Note: the PDK is modified. The flow below ran on IHP SG13G2 with a modified .lib file, in which the cells' delays, pin capacitances and power were randomly rescaled. The results are therefore not those of the original IHP SG13G2. The other PDK files (.lef, .gds, wire RC) are unchanged.

===== src/rtl/dm_arb_pkg.sv =====
// -----------------------------------------------------------------------------
// dm_arb_pkg
// Shared definitions for the data-memory arbiter slice.
//   - ADDR_W_DEF / DATA_W_DEF : default word-address and data widths
//   - arb_state_e / ST_*      : arbiter FSM encoding (IDLE, ACCESS, RESP)
//   - OWN_CPU / OWN_DBG       : one-bit owner encoding of a transaction
//   - rr_winner()             : contended winner when alternation is enabled
// Optional feature macro used by this slice: DM_ARB_RR_EN (round-robin
// contention instead of fixed CPU priority).
// -----------------------------------------------------------------------------
package dm_arb_pkg;

  localparam int ADDR_W_DEF = 6;
  localparam int DATA_W_DEF = 32;

  typedef enum logic [1:0] {
    ARB_IDLE   = 2'b00,
    ARB_ACCESS = 2'b01,
    ARB_RESP   = 2'b10
  } arb_state_e;

  // Plain constants so the state register stays a bare logic vector.
  localparam logic [1:0] ST_IDLE   = ARB_IDLE;
  localparam logic [1:0] ST_ACCESS = ARB_ACCESS;
  localparam logic [1:0] ST_RESP   = ARB_RESP;

  localparam logic OWN_CPU = 1'b0;
  localparam logic OWN_DBG = 1'b1;

  // The requester that did not win last time takes the contended grant.
  function automatic logic rr_winner(input logic last_own);
    logic w;
    if (last_own == OWN_CPU) begin
      w = OWN_DBG;
    end else begin
      w = OWN_CPU;
    end
    return w;
  endfunction

endpackage


===== src/rtl/dm_arb_pick.sv =====
// -----------------------------------------------------------------------------
// dm_arb_pick
// Combinational winner selection between the CPU and debug requesters.
// Ports:
//   cpu_req  in  CPU request
//   dbg_req  in  debug request
//   last_own in  owner of the previous grant (only with DM_ARB_RR_EN)
//   own      out selected owner (OWN_CPU / OWN_DBG)
//   vld      out at least one request is present
// Macro: DM_ARB_RR_EN -- contended grants alternate; otherwise CPU always wins.
// -----------------------------------------------------------------------------
module dm_arb_pick
  import dm_arb_pkg::*;
(
  input  logic cpu_req,
  input  logic dbg_req,
`ifdef DM_ARB_RR_EN
  input  logic last_own,
`endif
  output logic own,
  output logic vld
);

  // Winner decode: contention is the only case where a policy is needed.
  always_comb begin
    vld = cpu_req | dbg_req;
    own = OWN_CPU;
    if (cpu_req && dbg_req) begin
`ifdef DM_ARB_RR_EN
      own = rr_winner(last_own);
`else
      own = OWN_CPU;
`endif
    end else if (dbg_req) begin
      own = OWN_DBG;
    end else begin
      own = OWN_CPU;
    end
  end

endmodule


===== src/rtl/dm_arbiter.sv =====
// -----------------------------------------------------------------------------
// dm_arbiter
// Shares one single-port data memory between the pipeline MEM stage (CPU) and
// a debug/initialisation port. Each access takes IDLE -> ACCESS -> RESP, so a
// request first seen in IDLE cycle N is acknowledged in cycle N+2.
// Ports:
//   clk                          clock, all state on rising edge
//   clr                          synchronous active-low reset
//   cpu_req/cpu_wr/cpu_addr/cpu_wdata   CPU request fields (held until ack)
//   cpu_ack/cpu_rdata/cpu_stall          CPU completion, read data, hold
//   dbg_req/dbg_wr/dbg_addr/dbg_wdata   debug request fields
//   dbg_ack/dbg_rdata                    debug completion, read data
//   dm_ra/dm_d/dm_load/dm_str/dm_sel     memory address, data, strobes
//   dm_a_out                             memory read data
// Macro: DM_ARB_RR_EN -- alternate contended grants using a last-owner
// register; without it the CPU always wins and no last-owner state exists.
// -----------------------------------------------------------------------------
module dm_arbiter
  import dm_arb_pkg::*;
#(
  parameter int ADDR_W = ADDR_W_DEF,
  parameter int DATA_W = DATA_W_DEF
) (
  input  logic              clk,
  input  logic              clr,
  input  logic              cpu_req,
  input  logic              cpu_wr,
  input  logic [ADDR_W-1:0] cpu_addr,
  input  logic [DATA_W-1:0] cpu_wdata,
  output logic              cpu_ack,
  output logic [DATA_W-1:0] cpu_rdata,
  output logic              cpu_stall,
  input  logic              dbg_req,
  input  logic              dbg_wr,
  input  logic [ADDR_W-1:0] dbg_addr,
  input  logic [DATA_W-1:0] dbg_wdata,
  output logic              dbg_ack,
  output logic [DATA_W-1:0] dbg_rdata,
  output logic [ADDR_W-1:0] dm_ra,
  output logic [DATA_W-1:0] dm_d,
  output logic              dm_load,
  output logic              dm_str,
  output logic              dm_sel,
  input  logic [DATA_W-1:0] dm_a_out
);

  logic [1:0]        state_r;
  logic [1:0]        state_nxt_s;
  logic              own_r;
  logic              wr_r;
  logic [ADDR_W-1:0] dm_ra_r;
  logic [DATA_W-1:0] dm_d_r;
  logic              dm_sel_r;
  logic              dm_load_r;
  logic              dm_str_r;
  logic              cpu_ack_r;
  logic              dbg_ack_r;
  logic [DATA_W-1:0] cpu_rdata_r;
  logic [DATA_W-1:0] dbg_rdata_r;

  logic              pick_own_s;
  logic              pick_vld_s;
  logic              grant_s;
  logic              sel_wr_s;
  logic [ADDR_W-1:0] sel_addr_s;
  logic [DATA_W-1:0] sel_wdata_s;

`ifdef DM_ARB_RR_EN
  logic              last_own_r;
`endif

  dm_arb_pick u_pick (
    .cpu_req  (cpu_req),
    .dbg_req  (dbg_req),
`ifdef DM_ARB_RR_EN
    .last_own (last_own_r),
`endif
    .own      (pick_own_s),
    .vld      (pick_vld_s)
  );

  // Requests are only sampled in IDLE; RESP never starts a new access.
  assign grant_s = (state_r == ST_IDLE) && pick_vld_s;

  // Route the winning requester's fields toward the latch.
  always_comb begin
    sel_wr_s    = cpu_wr;
    sel_addr_s  = cpu_addr;
    sel_wdata_s = cpu_wdata;
    if (pick_own_s == OWN_DBG) begin
      sel_wr_s    = dbg_wr;
      sel_addr_s  = dbg_addr;
      sel_wdata_s = dbg_wdata;
    end else begin
      sel_wr_s    = cpu_wr;
      sel_addr_s  = cpu_addr;
      sel_wdata_s = cpu_wdata;
    end
  end

  // FSM next-state decode.
  always_comb begin
    state_nxt_s = ST_IDLE;
    case (state_r)
      ST_IDLE: begin
        if (grant_s) begin
          state_nxt_s = ST_ACCESS;
        end else begin
          state_nxt_s = ST_IDLE;
        end
      end
      ST_ACCESS: state_nxt_s = ST_RESP;
      ST_RESP:   state_nxt_s = ST_IDLE;
      default:   state_nxt_s = ST_IDLE;
    endcase
  end

  // FSM state register.
  always_ff @(posedge clk) begin
    if (!clr) begin
      state_r <= ST_IDLE;
    end else begin
      state_r <= state_nxt_s;
    end
  end

  // Owner and direction latch; held through RESP so capture and ack can use it.
  always_ff @(posedge clk) begin
    if (!clr) begin
      own_r <= OWN_CPU;
      wr_r  <= 1'b0;
    end else if (grant_s) begin
      own_r <= pick_own_s;
      wr_r  <= sel_wr_s;
    end else if (state_r == ST_RESP) begin
      own_r <= OWN_CPU;
      wr_r  <= 1'b0;
    end else begin
      own_r <= own_r;
      wr_r  <= wr_r;
    end
  end

  // Memory-facing registers: loaded on grant so they are valid exactly in
  // ACCESS, and zero in every other state. The latched address and write
  // data live here directly.
  always_ff @(posedge clk) begin
    if (!clr) begin
      dm_ra_r   <= {ADDR_W{1'b0}};
      dm_d_r    <= {DATA_W{1'b0}};
      dm_sel_r  <= 1'b0;
      dm_load_r <= 1'b0;
      dm_str_r  <= 1'b0;
    end else if (grant_s) begin
      dm_ra_r   <= sel_addr_s;
      dm_d_r    <= sel_wdata_s;
      dm_sel_r  <= 1'b1;
      dm_load_r <= ~sel_wr_s;
      dm_str_r  <= sel_wr_s;
    end else begin
      dm_ra_r   <= {ADDR_W{1'b0}};
      dm_d_r    <= {DATA_W{1'b0}};
      dm_sel_r  <= 1'b0;
      dm_load_r <= 1'b0;
      dm_str_r  <= 1'b0;
    end
  end

  // Completion pulses: set on the ACCESS->RESP edge, so each lasts one cycle.
  always_ff @(posedge clk) begin
    if (!clr) begin
      cpu_ack_r <= 1'b0;
      dbg_ack_r <= 1'b0;
    end else if (state_r == ST_ACCESS) begin
      cpu_ack_r <= (own_r == OWN_CPU);
      dbg_ack_r <= (own_r == OWN_DBG);
    end else begin
      cpu_ack_r <= 1'b0;
      dbg_ack_r <= 1'b0;
    end
  end

  // Read-data capture: only reads update, and only the owner's register.
  always_ff @(posedge clk) begin
    if (!clr) begin
      cpu_rdata_r <= {DATA_W{1'b0}};
      dbg_rdata_r <= {DATA_W{1'b0}};
    end else if ((state_r == ST_ACCESS) && !wr_r) begin
      if (own_r == OWN_DBG) begin
        dbg_rdata_r <= dm_a_out;
      end else begin
        cpu_rdata_r <= dm_a_out;
      end
    end else begin
      cpu_rdata_r <= cpu_rdata_r;
      dbg_rdata_r <= dbg_rdata_r;
    end
  end

`ifdef DM_ARB_RR_EN
  // Last-owner tracking: every grant, contended or not, updates it.
  always_ff @(posedge clk) begin
    if (!clr) begin
      last_own_r <= OWN_DBG;
    end else if (grant_s) begin
      last_own_r <= pick_own_s;
    end else begin
      last_own_r <= last_own_r;
    end
  end
`endif

  // Strobes are qualified with clr so an access being reset cannot store:
  // the memory samples dm_str on the same edge that applies the reset.
  assign dm_sel    = dm_sel_r  & clr;
  assign dm_load   = dm_load_r & clr;
  assign dm_str    = dm_str_r  & clr;
  assign dm_ra     = dm_ra_r;
  assign dm_d      = dm_d_r;
  assign cpu_ack   = cpu_ack_r;
  assign dbg_ack   = dbg_ack_r;
  assign cpu_rdata = cpu_rdata_r;
  assign dbg_rdata = dbg_rdata_r;
  assign cpu_stall = cpu_req & ~cpu_ack_r;

endmodule


===== config.mk =====
export PLATFORM = ihp-sg13g2
export DESIGN_NAME = dm_arbiter
export DESIGN_NICKNAME = d
export VERILOG_FILES = /design/src/rtl/dm_arb_pkg.sv /design/src/rtl/dm_arb_pick.sv /design/src/rtl/dm_arbiter.sv
export SDC_FILE = /design/constraint.sdc
export NUM_CORES = 1
export LEC_CHECK = 0
export BUFFER_PORTS_ARGS = -buffer_cell sg13g2_buf_2
export CAP_MARGIN = 20
export CORE_AREA = 35 35 168 171
export DETAILED_ROUTE_END_ITERATION = 16
export DIE_AREA = 0 0 203 206
export LIB_FILES = /design/modified/sg13g2_stdcell_typ_1p20V_25C.lib
export PLACE_DENSITY_LB_ADDON = 0.2
export SYNTH_ARGS = -nofsm -noshare
export SYNTH_HDL_FRONTEND = slang
export SYNTH_SLANG_ARGS = --single-unit

===== constraint.sdc =====
create_clock -name clk -period 2.01 [get_ports clk]
set_input_delay 0.1005 -clock clk [delete_from_list [all_inputs] [get_ports clk]]
set_output_delay 0.1005 -clock clk [all_outputs]
set_load 0.005 [all_outputs]

===== ihp-sg13g2_excerpts/config.mk =====
# Some lines of ihp-sg13g2/config.mk
# A value set with ?= is a default, which the design's own settings replace.
export DONT_USE_CELLS += \
sg13g2_lgcp_1 \
sg13g2_sighold \
sg13g2_slgcp_1 \
sg13g2_dfrbp_2
export IO_PLACER_V ?= Metal2
export IO_PLACER_H ?= Metal3
export MIN_ROUTING_LAYER    ?= Metal2
export MAX_ROUTING_LAYER    ?= Metal5

===== ihp-sg13g2_excerpts/tech.lef =====
# Some lines of ihp-sg13g2/lef/sg13g2_tech.lef
LAYER Metal1
  TYPE ROUTING ;
  DIRECTION HORIZONTAL ;
  PITCH 0.42 ;
  WIDTH 0.16 ;
END Metal1
LAYER Metal2
  TYPE ROUTING ;
  DIRECTION VERTICAL ;
  PITCH 0.48 ;
  WIDTH 0.20 ;
END Metal2
LAYER Metal3
  TYPE ROUTING ;
  DIRECTION HORIZONTAL ;
  PITCH 0.42 ;
  WIDTH 0.20 ;
END Metal3
LAYER Metal4
  TYPE ROUTING ;
  DIRECTION VERTICAL ;
  PITCH 0.48 ;
  WIDTH 0.20 ;
END Metal4
LAYER Metal5
  TYPE ROUTING ;
  DIRECTION HORIZONTAL ;
  PITCH 0.42 ;
  WIDTH 0.20 ;
END Metal5
# Some lines of ihp-sg13g2/lef/sg13g2_stdcell.lef
SITE CoreSite
  CLASS CORE ;
  SIZE 0.48 BY 3.78 ;
END CoreSite

===== ihp-sg13g2_excerpts/setRC.tcl =====
# Some lines of ihp-sg13g2/setRC.tcl
# Resistance in kohm and capacitance in pF, per um of wire. Final timing uses extracted values instead.
set_layer_rc -layer Metal2 -resistance 2.53519E-03 -capacitance 1.69121E-04
set_layer_rc -layer Metal3 -resistance 1.54329E-03 -capacitance 1.82832E-04
set_layer_rc -layer Metal4 -resistance 6.31424E-04 -capacitance 1.66454E-04
set_layer_rc -layer Metal5 -resistance 6.84051E-04 -capacitance 8.57431E-05
set_wire_rc -signal -resistance 2.07259E-03 -capacitance 1.73072E-04
set_wire_rc -clock -resistance 2.48603E-03 -capacitance 1.44812E-04

===== ihp-sg13g2_excerpts/modified/cells.lib =====
/* modified .lib (not the original values) */
/* Excerpt of the modified library that the flow read. It holds, for a selection of cell families,
   the type with the most total area after synthesis (run 1). Some cells of the worst setup path
   after synthesis (run 1) are included. Delay tables are given for some arcs of that path, cut to
   the rows and columns near its slews and loads. Where several tables fit an arc's edges, the
   slowest sets its delay; tables that set no delay on this path are left out. Further tables are
   examples, with their first few index points only. Other cells, attributes and tables are omitted.
   */
/* /design/modified/sg13g2_stdcell_typ_1p20V_25C.lib (modified) */
library (sg13g2_stdcell_typ_1p20V_25C) {
  delay_model : table_lookup;
  capacitive_load_unit (1,pf);
  leakage_power_unit : "1pW";
  time_unit : "1ns";
  voltage_unit : "1V";
  nom_voltage : 1.2;
  power_lut_template (POWER_7x7ds1) {
    variable_1 : input_transition_time;
    variable_2 : total_output_net_capacitance;
  }
  lu_table_template (TIMING_DELAY_7x7ds1) {
    variable_1 : input_net_transition;
    variable_2 : total_output_net_capacitance;
  }
  power_lut_template (passive_POWER_7x1ds1) {
    variable_1 : input_transition_time;
  }
  cell (sg13g2_a21oi_1) {
    area : 9.072;
    cell_leakage_power : 69.831;
    pin (Y) {
      direction : "output";
      function : "!((A1*A2)+B1)";
      timing () {
        related_pin : "A1";
        timing_sense : negative_unate;
        timing_type : combinational;
        cell_rise (TIMING_DELAY_7x7ds1) {
          index_1 ("0.0186, 0.0966");
          index_2 ("0.001, 0.0234, 0.039");
          values ( \
            "0.0417501, 0.159046, 0.239175", \
            "0.0646565, 0.187934, 0.268441" \
          );
        }
      }
    }
    pin (A1) {
      direction : "input";
      capacitance : 0.00256183;
    }
    pin (A2) {
      direction : "input";
      capacitance : 0.00259207;
    }
    pin (B1) {
      direction : "input";
      capacitance : 0.00244655;
    }
  }
  cell (sg13g2_and2_1) {
    area : 9.072;
    cell_leakage_power : 110.088;
    pin (X) {
      direction : "output";
      function : "(A*B)";
      timing () {
        related_pin : "A";
        timing_sense : positive_unate;
        timing_type : combinational;
        cell_rise (TIMING_DELAY_7x7ds1) {
          index_1 ("0.0186, 0.0966");
          index_2 ("0.001, 0.0234, 0.039");
          values ( \
            "0.0430934, 0.0878033, 0.11621", \
            "0.0640167, 0.109359, 0.137717" \
          );
        }
      }
      internal_power () {
        related_pin : "B";
        rise_power (POWER_7x7ds1) {
          index_1 ("0.0186, 0.0966, 0.174");
          index_2 ("0.001, 0.0234");
          values ( \
            "0.00834359, 0.00877333", \
            "0.00808036, 0.00846505", \
            "0.00803241, 0.00835308" \
          );
        }
      }
    }
    pin (A) {
      direction : "input";
      capacitance : 0.00221203;
    }
    pin (B) {
      direction : "input";
      capacitance : 0.00220642;
    }
  }
  cell (sg13g2_buf_16) {
    area : 45.36;
    cell_leakage_power : 928.211;
    pin (X) {
      direction : "output";
      function : "A";
      timing () {
        related_pin : "A";
        timing_sense : positive_unate;
        timing_type : combinational;
        cell_rise (TIMING_DELAY_7x7ds1) {
          index_1 ("0.0186, 0.0966");
          index_2 ("0.001, 0.3744");
          values ( \
            "0.062686, 0.145535", \
            "0.104843, 0.189029" \
          );
        }
      }
    }
    pin (A) {
      direction : "input";
      capacitance : 0.0148334;
    }
  }
  cell (sg13g2_buf_8) {
    area : 23.5872;
    pin (X) {
      direction : "output";
      function : "A";
      timing () {
        related_pin : "A";
        timing_sense : positive_unate;
        timing_type : combinational;
        cell_rise (TIMING_DELAY_7x7ds1) {
          index_1 ("0.0186, 0.0966");
          index_2 ("0.001, 0.1872");
          values ( \
            "0.0625748, 0.144156", \
            "0.10492, 0.187818" \
          );
        }
      }
    }
    pin (A) {
      direction : "input";
      capacitance : 0.00745223;
    }
  }
  cell (sg13g2_dfrbpq_1) {
    area : 48.9888;
    cell_leakage_power : 500.306;
    pin (Q) {
      direction : "output";
      function : "IQ";
      timing () {
        related_pin : "CLK";
        timing_sense : non_unate;
        timing_type : rising_edge;
        cell_rise (TIMING_DELAY_7x7ds1) {
          index_1 ("0.0186, 0.0966, 0.174");
          index_2 ("0.001, 0.0234, 0.039");
          values ( \
            "0.142244, 0.201616, 0.241034", \
            "0.176434, 0.236329, 0.275852", \
            "0.199792, 0.259578, 0.299091" \
          );
        }
      }
    }
    pin (CLK) {
      direction : "input";
      capacitance : 0.0025758;
      internal_power () {
        rise_power (passive_POWER_7x1ds1) {
          index_1 ("0.0186, 0.0966");
          values ( \
            "0.00817463, 0.00788877" \
          );
        }
      }
    }
    pin (D) {
      direction : "input";
      capacitance : 0.00132025;
    }
    pin (RESET_B) {
      direction : "input";
      capacitance : 0.00473059;
    }
    ff (IQ,IQN) {
      clear : "RESET_B'";
      clocked_on : "CLK";
      next_state : "D";
    }
  }
  cell (sg13g2_inv_1) {
    area : 5.4432;
    cell_leakage_power : 28.9815;
    pin (Y) {
      direction : "output";
      function : "!(A)";
      timing () {
        related_pin : "A";
        timing_sense : negative_unate;
        timing_type : combinational;
        cell_fall (TIMING_DELAY_7x7ds1) {
          index_1 ("0.0186, 0.0966, 0.174");
          index_2 ("0.001, 0.0234");
          values ( \
            "0.0174977, 0.0634904", \
            "0.0349221, 0.103708", \
            "0.044358, 0.133668" \
          );
        }
      }
    }
    pin (A) {
      direction : "input";
      capacitance : 0.0026954;
    }
  }
  cell (sg13g2_mux2_1) {
    area : 18.144;
    cell_leakage_power : 165.047;
    pin (X) {
      direction : "output";
      function : "(!S*A0)+(S*A1)";
      timing () {
        related_pin : "S";
        timing_sense : negative_unate;
        timing_type : combinational;
        when : "(A0 * !A1)";
        cell_fall (TIMING_DELAY_7x7ds1) {
          index_1 ("0.0186, 0.0966, 0.174");
          index_2 ("0.001, 0.0234");
          values ( \
            "0.128905, 0.190356", \
            "0.159953, 0.221337", \
            "0.179737, 0.241012" \
          );
        }
      }
      internal_power () {
        related_pin : "S";
        rise_power (POWER_7x7ds1) {
          index_1 ("0.0186, 0.0966, 0.174");
          index_2 ("0.001, 0.0234, 0.039");
          values ( \
            "0.0100752, 0.0104977, 0.0105282", \
            "0.00997383, 0.0103749, 0.0104397", \
            "0.0099392, 0.0102617, 0.01033" \
          );
        }
      }
    }
    pin (A0) {
      direction : "input";
      capacitance : 0.00322544;
    }
    pin (A1) {
      direction : "input";
      capacitance : 0.00334615;
    }
    pin (S) {
      direction : "input";
      capacitance : 0.00585836;
    }
  }
  cell (sg13g2_nand2_1) {
    area : 7.2576;
    cell_leakage_power : 48.7474;
    pin (Y) {
      direction : "output";
      function : "!(A*B)";
      timing () {
        related_pin : "A";
        timing_sense : negative_unate;
        timing_type : combinational;
        cell_rise (TIMING_DELAY_7x7ds1) {
          index_1 ("0.0186, 0.0966, 0.174");
          index_2 ("0.001, 0.0234");
          values ( \
            "0.013858, 0.0529848", \
            "0.0266604, 0.0790029", \
            "0.0330494, 0.0996179" \
          );
        }
      }
    }
    pin (A) {
      direction : "input";
      capacitance : 0.0031168;
    }
    pin (B) {
      direction : "input";
      capacitance : 0.00321637;
    }
  }
  cell (sg13g2_nor2_1) {
    area : 7.2576;
    cell_leakage_power : 62.1926;
    pin (Y) {
      direction : "output";
      function : "!(A+B)";
    }
    pin (A) {
      direction : "input";
      capacitance : 0.00343597;
    }
    pin (B) {
      direction : "input";
      capacitance : 0.00329854;
    }
  }
  cell (sg13g2_nor4_2) {
    area : 21.7728;
    pin (Y) {
      direction : "output";
      function : "!(A+B+C+D)";
      timing () {
        related_pin : "D";
        timing_sense : negative_unate;
        timing_type : combinational;
        cell_rise (TIMING_DELAY_7x7ds1) {
          index_1 ("0.0186, 0.0966");
          index_2 ("0.001, 0.0468");
          values ( \
            "0.0448314, 0.244738", \
            "0.0623068, 0.263182" \
          );
        }
      }
    }
    pin (A) {
      direction : "input";
      capacitance : 0.00650753;
    }
    pin (B) {
      direction : "input";
      capacitance : 0.00646039;
    }
    pin (C) {
      direction : "input";
      capacitance : 0.00640943;
    }
    pin (D) {
      direction : "input";
      capacitance : 0.00625339;
    }
  }
  cell (sg13g2_o21ai_1) {
    area : 9.072;
    cell_leakage_power : 73.4512;
    pin (Y) {
      direction : "output";
      function : "!((A1+A2)*B1)";
      timing () {
        related_pin : "A1";
        timing_sense : negative_unate;
        timing_type : combinational;
        cell_rise (TIMING_DELAY_7x7ds1) {
          index_1 ("0.0186, 0.0966, 0.174");
          index_2 ("0.001, 0.0234");
          values ( \
            "0.0401049, 0.134176", \
            "0.057209, 0.153619", \
            "0.0683304, 0.170259" \
          );
        }
      }
    }
    pin (A1) {
      direction : "input";
      capacitance : 0.00300068;
    }
    pin (A2) {
      direction : "input";
      capacitance : 0.00297313;
    }
    pin (B1) {
      direction : "input";
      capacitance : 0.00285657;
    }
  }
  cell (sg13g2_or2_1) {
    area : 9.072;
    cell_leakage_power : 58.5964;
    pin (X) {
      direction : "output";
      function : "(A+B)";
      timing () {
        related_pin : "A";
        timing_sense : positive_unate;
        timing_type : combinational;
        cell_rise (TIMING_DELAY_7x7ds1) {
          index_1 ("0.0186, 0.0966");
          index_2 ("0.001, 0.0234");
          values ( \
            "0.0535484, 0.116224", \
            "0.0888539, 0.152027" \
          );
        }
      }
    }
    pin (A) {
      direction : "input";
      capacitance : 0.00237;
    }
    pin (B) {
      direction : "input";
      capacitance : 0.00220524;
    }
  }
  cell (sg13g2_tiehi) {
    area : 7.2576;
    cell_leakage_power : 50.5175;
    pin (L_HI) {
      direction : "output";
      function : "1";
    }
  }
}

(results with the modified .lib)
**The excerpt's cells in the synthesized netlist (run 1)**

Cells by type:

| cell type | count | total area (um^2) |
|---|---|---|
| dfrbpq_1 | 111 | 5437.8 |
| mux2_1 | 65 | 1179.4 |
| and2_1 | 102 | 925.3 |
| nand2_1 | 76 | 551.6 |
| a21oi_1 | 39 | 353.8 |
| buf_16 | 6 | 272.2 |
| buf_8 | 8 | 188.7 |
| nor2_1 | 4 | 29.0 |
| inv_1 | 5 | 27.2 |
| o21ai_1 | 3 | 27.2 |
| nor4_2 | 1 | 21.8 |
| or2_1 | 1 | 9.1 |
| tiehi | 1 | 7.3 |
| types not in the excerpt (9) | 29 | 312.1 |
| all cells | 451 | 9342.3 |

**Slew, load and delay along the worst setup path after synthesis (run 1)**

OpenSTA, ideal clock, no wires.

- Kind: reg2reg
- Launch clock arrival: 0.0000 ns

Arcs:

| cell type | pins | edge in and out | input transition (ns) | output load (pF) | arc delay (ns) | output arrival (ns) |
|---|---|---|---|---|---|---|
| dfrbpq_1 | CLK to Q | rise to rise | 0.0000 | 0.0154 | 0.1721 | 0.1721 |
| inv_1 | A to Y | rise to fall | 0.0658 | 0.0086 | 0.0483 | 0.2204 |
| nor4_2 | D to Y | fall to rise | 0.0361 | 0.0076 | 0.0775 | 0.2979 |
| buf_8 | A to X | rise to rise | 0.0927 | 0.0571 | 0.1278 | 0.4257 |
| buf_16 | A to X | rise to rise | 0.0496 | 0.0591 | 0.0924 | 0.5181 |
| mux2_1 | S to X | rise to fall | 0.0335 | 0.0013 | 0.1357 | 0.6538 |

- Arrival time: 0.6538 ns
- Data required time: 1.9001 ns
- Setup slack: 1.2463 ns

(results with the modified .lib)
==> summary.txt, run 1 <==
Outcome
  • Status: finished, violations left
  • Violated checks: max-fanout violations

STA
  • Final setup violation count: 0
  • Tmin final: 1.65 ns
  • Max-fanout violation count: 1
  • RSZ-0062 raised after global routing: false
  • Fin Clk Skew: 0.00538 ns
  • Hold violation total from the final report: 0
  • Fmax: 0.606 GHz
  • Fin crit share: 0.821
  • Max-slew violation count: 0
  • Setup TNS Final: 0 ns
  • Worst Tran Pin Value: 0.344 ns
  • Max_slew headroom: 0.863

Global routing
  • All-Layer GR Usage: 0.0879
  • Largest net degree at the start of global routing: 17
  • Initial antenna violation count: 0
  • Number of global-route vias before repair: 4867
  • First-pass GRT wire length: 39700 µm
  • Total grt overflow: 0

Setup path
  • Max incr delay on CP: 0.45 ns
  • Req. time, crit path: 2.26 ns
  • Worst R2R Path Depth: 6
  • Crit start category: input port
  • Setup Crit Path Kind: in -> reg
  • Worst r2r dst: dm_d[22]
  • CP Data Arrival Time: 1.90 ns
  • Worst Path Buf+Inv: 5
  • Crit-path leading delay family: buffers and inverters
  • Flop2flop setup slack: 0.49 ns
  • CP cell instances: dlygate4sd3_1 -> buf_2 -> nor2b_2 -> buf_1 -> buf_1 -> nand2_1 -> a21oi_1 -> dlygate4sd3_1
  • CP Capture Type: flip-flop
  • Slowest cell on the critical path: dlygate4sd3_1
  • RR Startpoint: state_r[1]
  • Worst-path fanout max: 8

Clock network
  • Post-CTS setup buffers: 0
  • H-tree depth: 4
  • Clock Latency Late Sink: 0.36 ns
  • Clock sinks: 111
  • Reg clk slew, reported paths: 0.04 ns
  • Clock Tree Root: buf_4
  • CTS tree: built
  • Post-CTS sizing: 0
  • Hold_buf cts: 114
  • Clk buf depth: 2
  • TritonCTS Buffers: 17

Drt
  • Metal4 Wirelength: 1480 µm
  • Wirelength per Cell: 31.0 µm
  • Final ANT Viol Nets: 0
  • Metal3 wire len: 11700 µm
  • Router iterations before antenna repair: 4
  • Drt via density: 5.05
  • Wire length on Metal2: 15400 µm
  • DR iter-0 viols: 324
  • Drt drc: 0
  • Routed via count: 4651
  • Total routed wirelength: 28600 µm

Synth
  • Synth Cell Area: 0.00934 mm²
  • Ys Warns: 1
  • Avg Inst Size Synth: 20.7 µm²
  • Register area share after synthesis: 0.582
  • Post-Syn Instances: 451
  • Synth cell types: 22
  • FF+latch count, synth: 111

Final layout
  • Ant. Diodes: 0
  • Share of post-route cells with drive strength above 1: 0.262
  • Most frequent cells in the layout: buf_2 (221), dlygate4sd3_1 (115), dfrbpq_1 (111), tiehi (111), and2_1 (102)
  • Layout area overhead: 50.2%
  • Most common cell after layout, fill and taps aside: buf_2
  • Layout fillers: 657
  • Nets: 1036
  • Post-route cell area: 0.0140 mm²

Placed design
  • Placer Congestion: 0.605
  • Cell Area, Placed: 0.0118 mm²
  • Post-DP HPWL: 20300 µm
  • Port Buffers: 221

Power
  • Clock power frac: 0.267
  • PwrDens: 281 mW/mm²
  • Pleak: 284 nW
  • Int Pwr: 3.20 mW
  • Proportion of power drawn by flip-flops and latches: 0.592
  • Sw power: 747 µW
  • Logic pwr share: 0.141
  • Worst VDD drop: 5.44 mV
  • Sw frac: 0.189

Floorplanning
  • Die ar.: 0.0418 mm²
  • Well Taps: 0
  • DIE HEIGHT: 206 µm
  • Site Rows: 35
  • Die W: 203 µm
  • Starting Density: 0.531
  • Core ar.: 0.0176 mm²
  • Io pins: 222

Hold path
  • HP Start: dbg_wr
  • Class of the worst hold path: in -> reg
  • Hold worst-path end: dm_str_r
  • Worst Hold Path Cells: 4

Run
  • Max Cap Violations: 0
kinds of logic (layout without fill, tap and decap cells):
kind of cell | count (synthesis) | in the layout | synth area share
other | 1 | 111 | 0.000777
flip-flops | 111 | 111 | 0.582
AO/OA/AOI/OAI | 42 | 42 | 0.0408
multiplexers | 65 | 65 | 0.126
buffers and inverters | 39 | 399 | 0.0757
AND/OR/NAND/NOR | 193 | 193 | 0.174
state kept, by name, summed over array words and instances (netlist names):
| register | cells |
|---|---|
| dm_ra | 6 |
| wr_r | 1 |
| dbg_ack | 1 |
| dm_str_r | 1 |
| state_r | 2 |
| cpu_ack | 1 |
| dm_sel_r | 1 |
| cpu_rdata | 32 |
| dm_load_r | 1 |
| own_r | 1 |
| dm_d | 32 |
| dbg_rdata | 32 |
metal layers:
metal	part of all wire	GRT usage	vias up
Metal2	0.54	0.223	2100
Metal1	-	-	2378
Metal5	0.00014	0	-
Metal3	0.41	0.130	171
Metal4	0.052	0.0101	2
Yosys cell counts:
library cell | n | area [µm²]
mux2_1 | 65 | 1180
nor2_1 | 4 | 29.0
and2_1 | 102 | 925
a21oi_1 | 39 | 354
nor3_1 | 1 | 9.07
nor2b_2 | 2 | 25.4
nor2b_1 | 3 | 27.2
buf_2 | 9 | 81.6
buf_16 | 6 | 272
or2_1 | 1 | 9.07
o21ai_1 | 3 | 27.2
nand3b_1 | 1 | 12.7
nand3_1 | 1 | 9.07
buf_4 | 8 | 116
tiehi | 1 | 7.26
buf_8 | 8 | 189
inv_1 | 5 | 27.2
buf_1 | 3 | 21.8
dfrbpq_1 | 111 | 5440
nor4_2 | 1 | 21.8
nand2_1 | 76 | 552
nand2b_1 | 1 | 9.07
final cells by class:
class                      count  area (µm²)  share of cell area
timing repair buffer         376        4170               0.297
tie                          111         806              0.0574
sequential                   111        5440               0.388
inverter                       5        27.2             0.00194
clock buffer                  17         392              0.0279
clock inverter                 1        5.44            0.000388
multi-input combinational    300        3190               0.227
power groups by stage:
stage / Combinational [mW] / Sequential, mW / Clock [mW]
after floorplan: 0.245 / 2.36 / 0
after global placement: 0.394 / 2.36 / 0
after detailed placement: 0.402 / 2.36 / 0
after CTS: 0.536 / 2.33 / 1.08
after global routing: 0.603 / 2.34 / 1.15
final: 0.558 / 2.34 / 1.05
worst register-to-register path, stage delays in order (launching register included):
cell           delay, ns
dfrbpq_1            0.21
nor2_1              0.07
nand3_1             0.18
buf_1               0.21
buf_1               0.20
a21oi_1             0.10
dlygate4sd3_1       0.45
worst max-delay path by stage:
stage / start / end / slack, ns / cells after the start
6_report: dbg_req / dm_d[8] / 0.36 / 8
5_1_grt: cpu_req / dm_d[21] / 0.31 / 8
4_1_cts: cpu_req / dm_d[17] / 0.46 / 8
3_5_place_dp: state_r[0] / cpu_rdata[16] / 0.78 / 4
3_3_place_gp: state_r[0] / cpu_rdata[31] / 0.85 / 4
2_1_floorplan: state_r[0] / cpu_rdata[10] / 1.25 / 5
through the flow:
step	cells	power (mW)	setup slack, ns	utilization	hold slack [ns]
2_1_floorplan	561	2.60	1.25	-	0.180
3_3_place_gp	788	2.75	0.846	0.668	0.254
3_5_place_dp	788	2.76	0.778	0.668	0.259
4_1_cts	920	3.95	0.463	0.797	0.00356
5_1_grt	921	4.09	0.313	0.798	0.0145
6_report	921	3.95	0.359	0.798	0.0279
Power figures use the tool's default switching activity.
==> inputs of run 2 (changes only) <==
--- a/config.mk
+++ b/config.mk
@@ -5,11 +5,12 @@
 export SDC_FILE = /design/constraint.sdc
 export NUM_CORES = 1
 export LEC_CHECK = 0
+export ABC_AREA = 1
 export BUFFER_PORTS_ARGS = -buffer_cell sg13g2_buf_2
 export CAP_MARGIN = 20
-export CORE_AREA = 35 35 168 171
+export CORE_AREA = 35 35 179 182
 export DETAILED_ROUTE_END_ITERATION = 16
-export DIE_AREA = 0 0 203 206
+export DIE_AREA = 0 0 214 217
 export LIB_FILES = /design/modified/sg13g2_stdcell_typ_1p20V_25C.lib
 export PLACE_DENSITY_LB_ADDON = 0.2
 export SYNTH_ARGS = -nofsm -noshare
==> constraint.sdc (replaced) <==
create_clock -name clk -period 1.6 [get_ports clk]
set_input_delay 0.08 -clock clk [delete_from_list [all_inputs] [get_ports clk]]
set_output_delay 0.08 -clock clk [all_outputs]
set_load 0.005 [all_outputs]
(results with the modified .lib)
==> run 2 against run 1 <==
Compared with the run above: the run still ends with max-fanout violations unresolved; via count increased by 23%; area after synthesis up 11%; combinational power up 61%; first-iteration DRC count is 35% higher; die area grew 11%; global-route usage shrank 0.45 points; clock skew shrank 0.0011 ns; sequential power grew 27%; critical endpoint is now dm_load_r; largest cell class unchanged; largest power group unchanged.
==> summary.txt, run 2 <==
Final layout
  • Share of post-route cells with drive strength above 1: 0.215 (-0.0466)
  • Layout area overhead: 48.4%
  • Post-route cell area: 0.0154 mm² (+9.7%)
  • Ant. Diodes: 0 (unchanged)
  • Most frequent cells in the layout: buf_2 (222), nand2_1 (147), inv_1 (114)
  • Nets: 1268 (+22%)
  • Multi-input logic area: 0.00344 mm² (+8.0%)
  • Finished Layout Cells: 1153 (+25%)
  • Core Util, Final: 0.747 (-0.0508)
  • Most common cell after layout, fill and taps aside: buf_2
  • Reg area: 0.00544 mm² (unchanged)
  • Layout fillers: 901 (+37%)

Clock network
  • TritonCTS Buffers: 17 (unchanged)
  • Clk buf depth: 2 (unchanged)
  • Clock Tree Root: buf_8
  • H-tree depth: 4 (unchanged)
  • Clock sinks: 111 (unchanged)
  • Post-CTS sizing: 0 (unchanged)
  • Reg clk slew, reported paths: 0.03 ns (about the same)
  • Clock Latency Late Sink: 0.31 ns (-0.05 ns)
  • CTS tree: built

Global routing
  • Total grt overflow: 0 (unchanged)
  • Initial antenna violation count: 0 (unchanged)
  • Number of global-route vias before repair: 5562 (+14%)
  • Largest net degree at the start of global routing: 17 (unchanged)
  • First-pass GRT wire length: 42600 µm (+7.2%)
  • All-Layer GR Usage: 0.0835 (-0.00445)

Synth
  • Yosys top cell area share: 0.524 (-0.0577)
  • Top cells by count, synth: nand2_1 (147), inv_1 (113), dfrbpq_1 (111), nand2b_1 (66)
  • Top FF cell, synth: dfrbpq_1
  • Ys Warns: 1 (unchanged)
  • Top-count cell post-synth: nand2_1
  • FF+latch count, synth: 111 (unchanged)
  • Avg Inst Size Synth: 15.3 µm² (-26%)
  • Register area share after synthesis: 0.524 (-0.0577)
  • Synth Cell Area: 0.0104 mm² (+11%)
  • Most area-consuming cells after synthesis: dfrbpq_1 (52%), nand2_1 (10%), nand4_1 (6.7%)
  • Largest area contributor in the netlist: dfrbpq_1
  • Post-Syn Instances: 677 (+50%)
  • Synth cell types: 22 (unchanged)

Power
  • PwrDens: 389 mW/mm² (+38%)
  • Worst VDD drop: 50.0 mV (+820%)
  • Total Power Consumption: 5.99 mW (+52%)
  • Pleak: 368 nW (+30%)

Placed design
  • Post-DP HPWL: 22000 µm (+8.6%)
  • Port Buffers: 221 (unchanged)
  • Placer Congestion: 0.594 (-1.8%)
  • Cell Area, Placed: 0.0129 mm² (+9.4%)
  • Pre-CTS setup slack: 0.425 ns (-0.354 ns)
  • Placed cells: 1026 (+30%)

STA
  • WHS: 0.0148 ns (-0.0131 ns)
  • Hold violation total from the final report: 0 (unchanged)
  • Max-fanout violation count: 1 (unchanged)
  • RSZ-0062 raised after global routing: false
  • Tmin final: 1.37 ns
  • Final setup violation count: 0 (unchanged)
  • Max_slew headroom: 0.910 (+0.0472)
  • Final worst slack: 0.232 ns (-0.127 ns)
  • Fin crit share: 0.855
  • Worst Tran Pin Value: 0.226 ns (-0.118 ns)
  • Fmax: 0.731 GHz
  • Setup TNS Final: 0 ns (unchanged)
  • Fin Clk Skew: 0.00428 ns (-0.00110 ns)
  • Max-slew violation count: 0 (unchanged)

Setup path
  • Req. time, crit path: 1.80 ns (-0.46 ns)
  • Max incr delay on CP: 0.46 ns (about the same)
  • CP Capture Type: flip-flop
  • Crit-path leading delay family: buffers and inverters
  • Crit path top cell by count: dlygate4sd3_1
  • Crit start category: input port
  • Worst Path Buf+Inv: 4 (-1)
  • Slowest cell on the critical path: dlygate4sd3_1
  • CP Data Arrival Time: 1.57 ns (-0.33 ns)
  • Worst-path fanout max: 2 (-6)
  • CP cell instances: dlygate4sd3_1 -> buf_2 -> nand2_1 -> o21ai_1 -> dlygate4sd3_1 -> nor3_1 -> dlygate4sd3_1
  • Setup Crit Path Kind: in -> reg

Floorplanning
  • DIE HEIGHT: 217 µm (+5.3%)
  • Core ar.: 0.0206 mm² (+17%)
  • Io pins: 222 (unchanged)
  • Die ar.: 0.0464 mm² (+11%)
  • Die W: 214 µm (+5.4%)
  • Starting Density: 0.503 (-0.0280)
  • Site Rows: 38 (+8.6%)
  • Well Taps: 0 (unchanged)

Hold path
  • Class of the worst hold path: in -> reg

Drt
  • Total routed wirelength: 30000 µm (+5.2%)
  • Drt drc: 0 (unchanged)
  • Drt via density: 4.95 (-2.0%)
  • Wirelength per Cell: 26.0 µm (-16%)
  • DR iter-0 viols: 438 (+35%)
  • Final ANT Viol Nets: 0 (unchanged)
  • Routed via count: 5709 (+23%)
  • Router iterations before antenna repair: 5 (+1)

Outcome
  • Violated checks: max-fanout violations
  • Status: finished, violations left

Run
  • Max Cap Violations: 0 (unchanged)
## run 2: changes by cell type after synthesis, moves of 61 or more
| cell | previous run | this run |
|---|---|---|
| nand2_1 | 76 | 147 |
| and2_1 | 102 | 2 |
| nand4_1 | 0 | 64 |
| nand2b_1 | 1 | 66 |
| inv_1 | 5 | 113 |
| mux2_1 | 65 | 0 |
| nor2b_1 | 3 | 64 |
## run 2: layer usage
layer	GRT usage	routed length, µm
Metal5	0	56
Metal3	0.128	12800
Metal4	0.000552	1010
Metal2	0.214	16100
## run 2: report_power, final
group / switching [mW] / internal (mW) / total, mW
combinational: 0.439 / 0.457 / 0.896
clock: 0.700 / 1.42 / 2.12
sequential: 0.0396 / 2.93 / 2.97
total: 1.18 / 4.81 / 5.99
## run 2: final timing paths
kind,startpoint,end,slack (ns),cells after the start
max,cpu_wr,dm_load_r,0.23,7
min,dm_a_out[30],dbg_rdata[30],0.01,5
max reg2reg,own_r,dbg_rdata[28],0.41,6
min reg2reg,wr_r,wr_r,0.25,2
## run 2: cell families after synthesis
group | after synthesis | share of synthesized area
AO/OA/AOI/OAI | 41 | 0.0359
other | 1 | 0.000700
buffers and inverters | 169 | 0.143
flip-flops | 111 | 0.524
AND/OR/NAND/NOR | 355 | 0.296
## run 2: final cells by class
type                    count  area share
flip-flops and latches    111       0.353
clock buffers              17      0.0487
repair buffers            398       0.278
multi-input cells         396       0.224
clock inverters             1    0.000354
inverters                 119      0.0437
tie cells                 111      0.0523
## run 2: timing repair
action	4_1_cts	5_1_grt
setup buffers	0	0
hold buffers	109	0
setup endpoints to repair	0	0
hold endpoints to repair	91	0
## run 2: tightest hold or removal path, cell delays in order
cell and delay [ns]:
buf_2 0.06, inv_1 0.04, nand4_1 0.03, nand2_1 0.03
nor2b_1 0.03
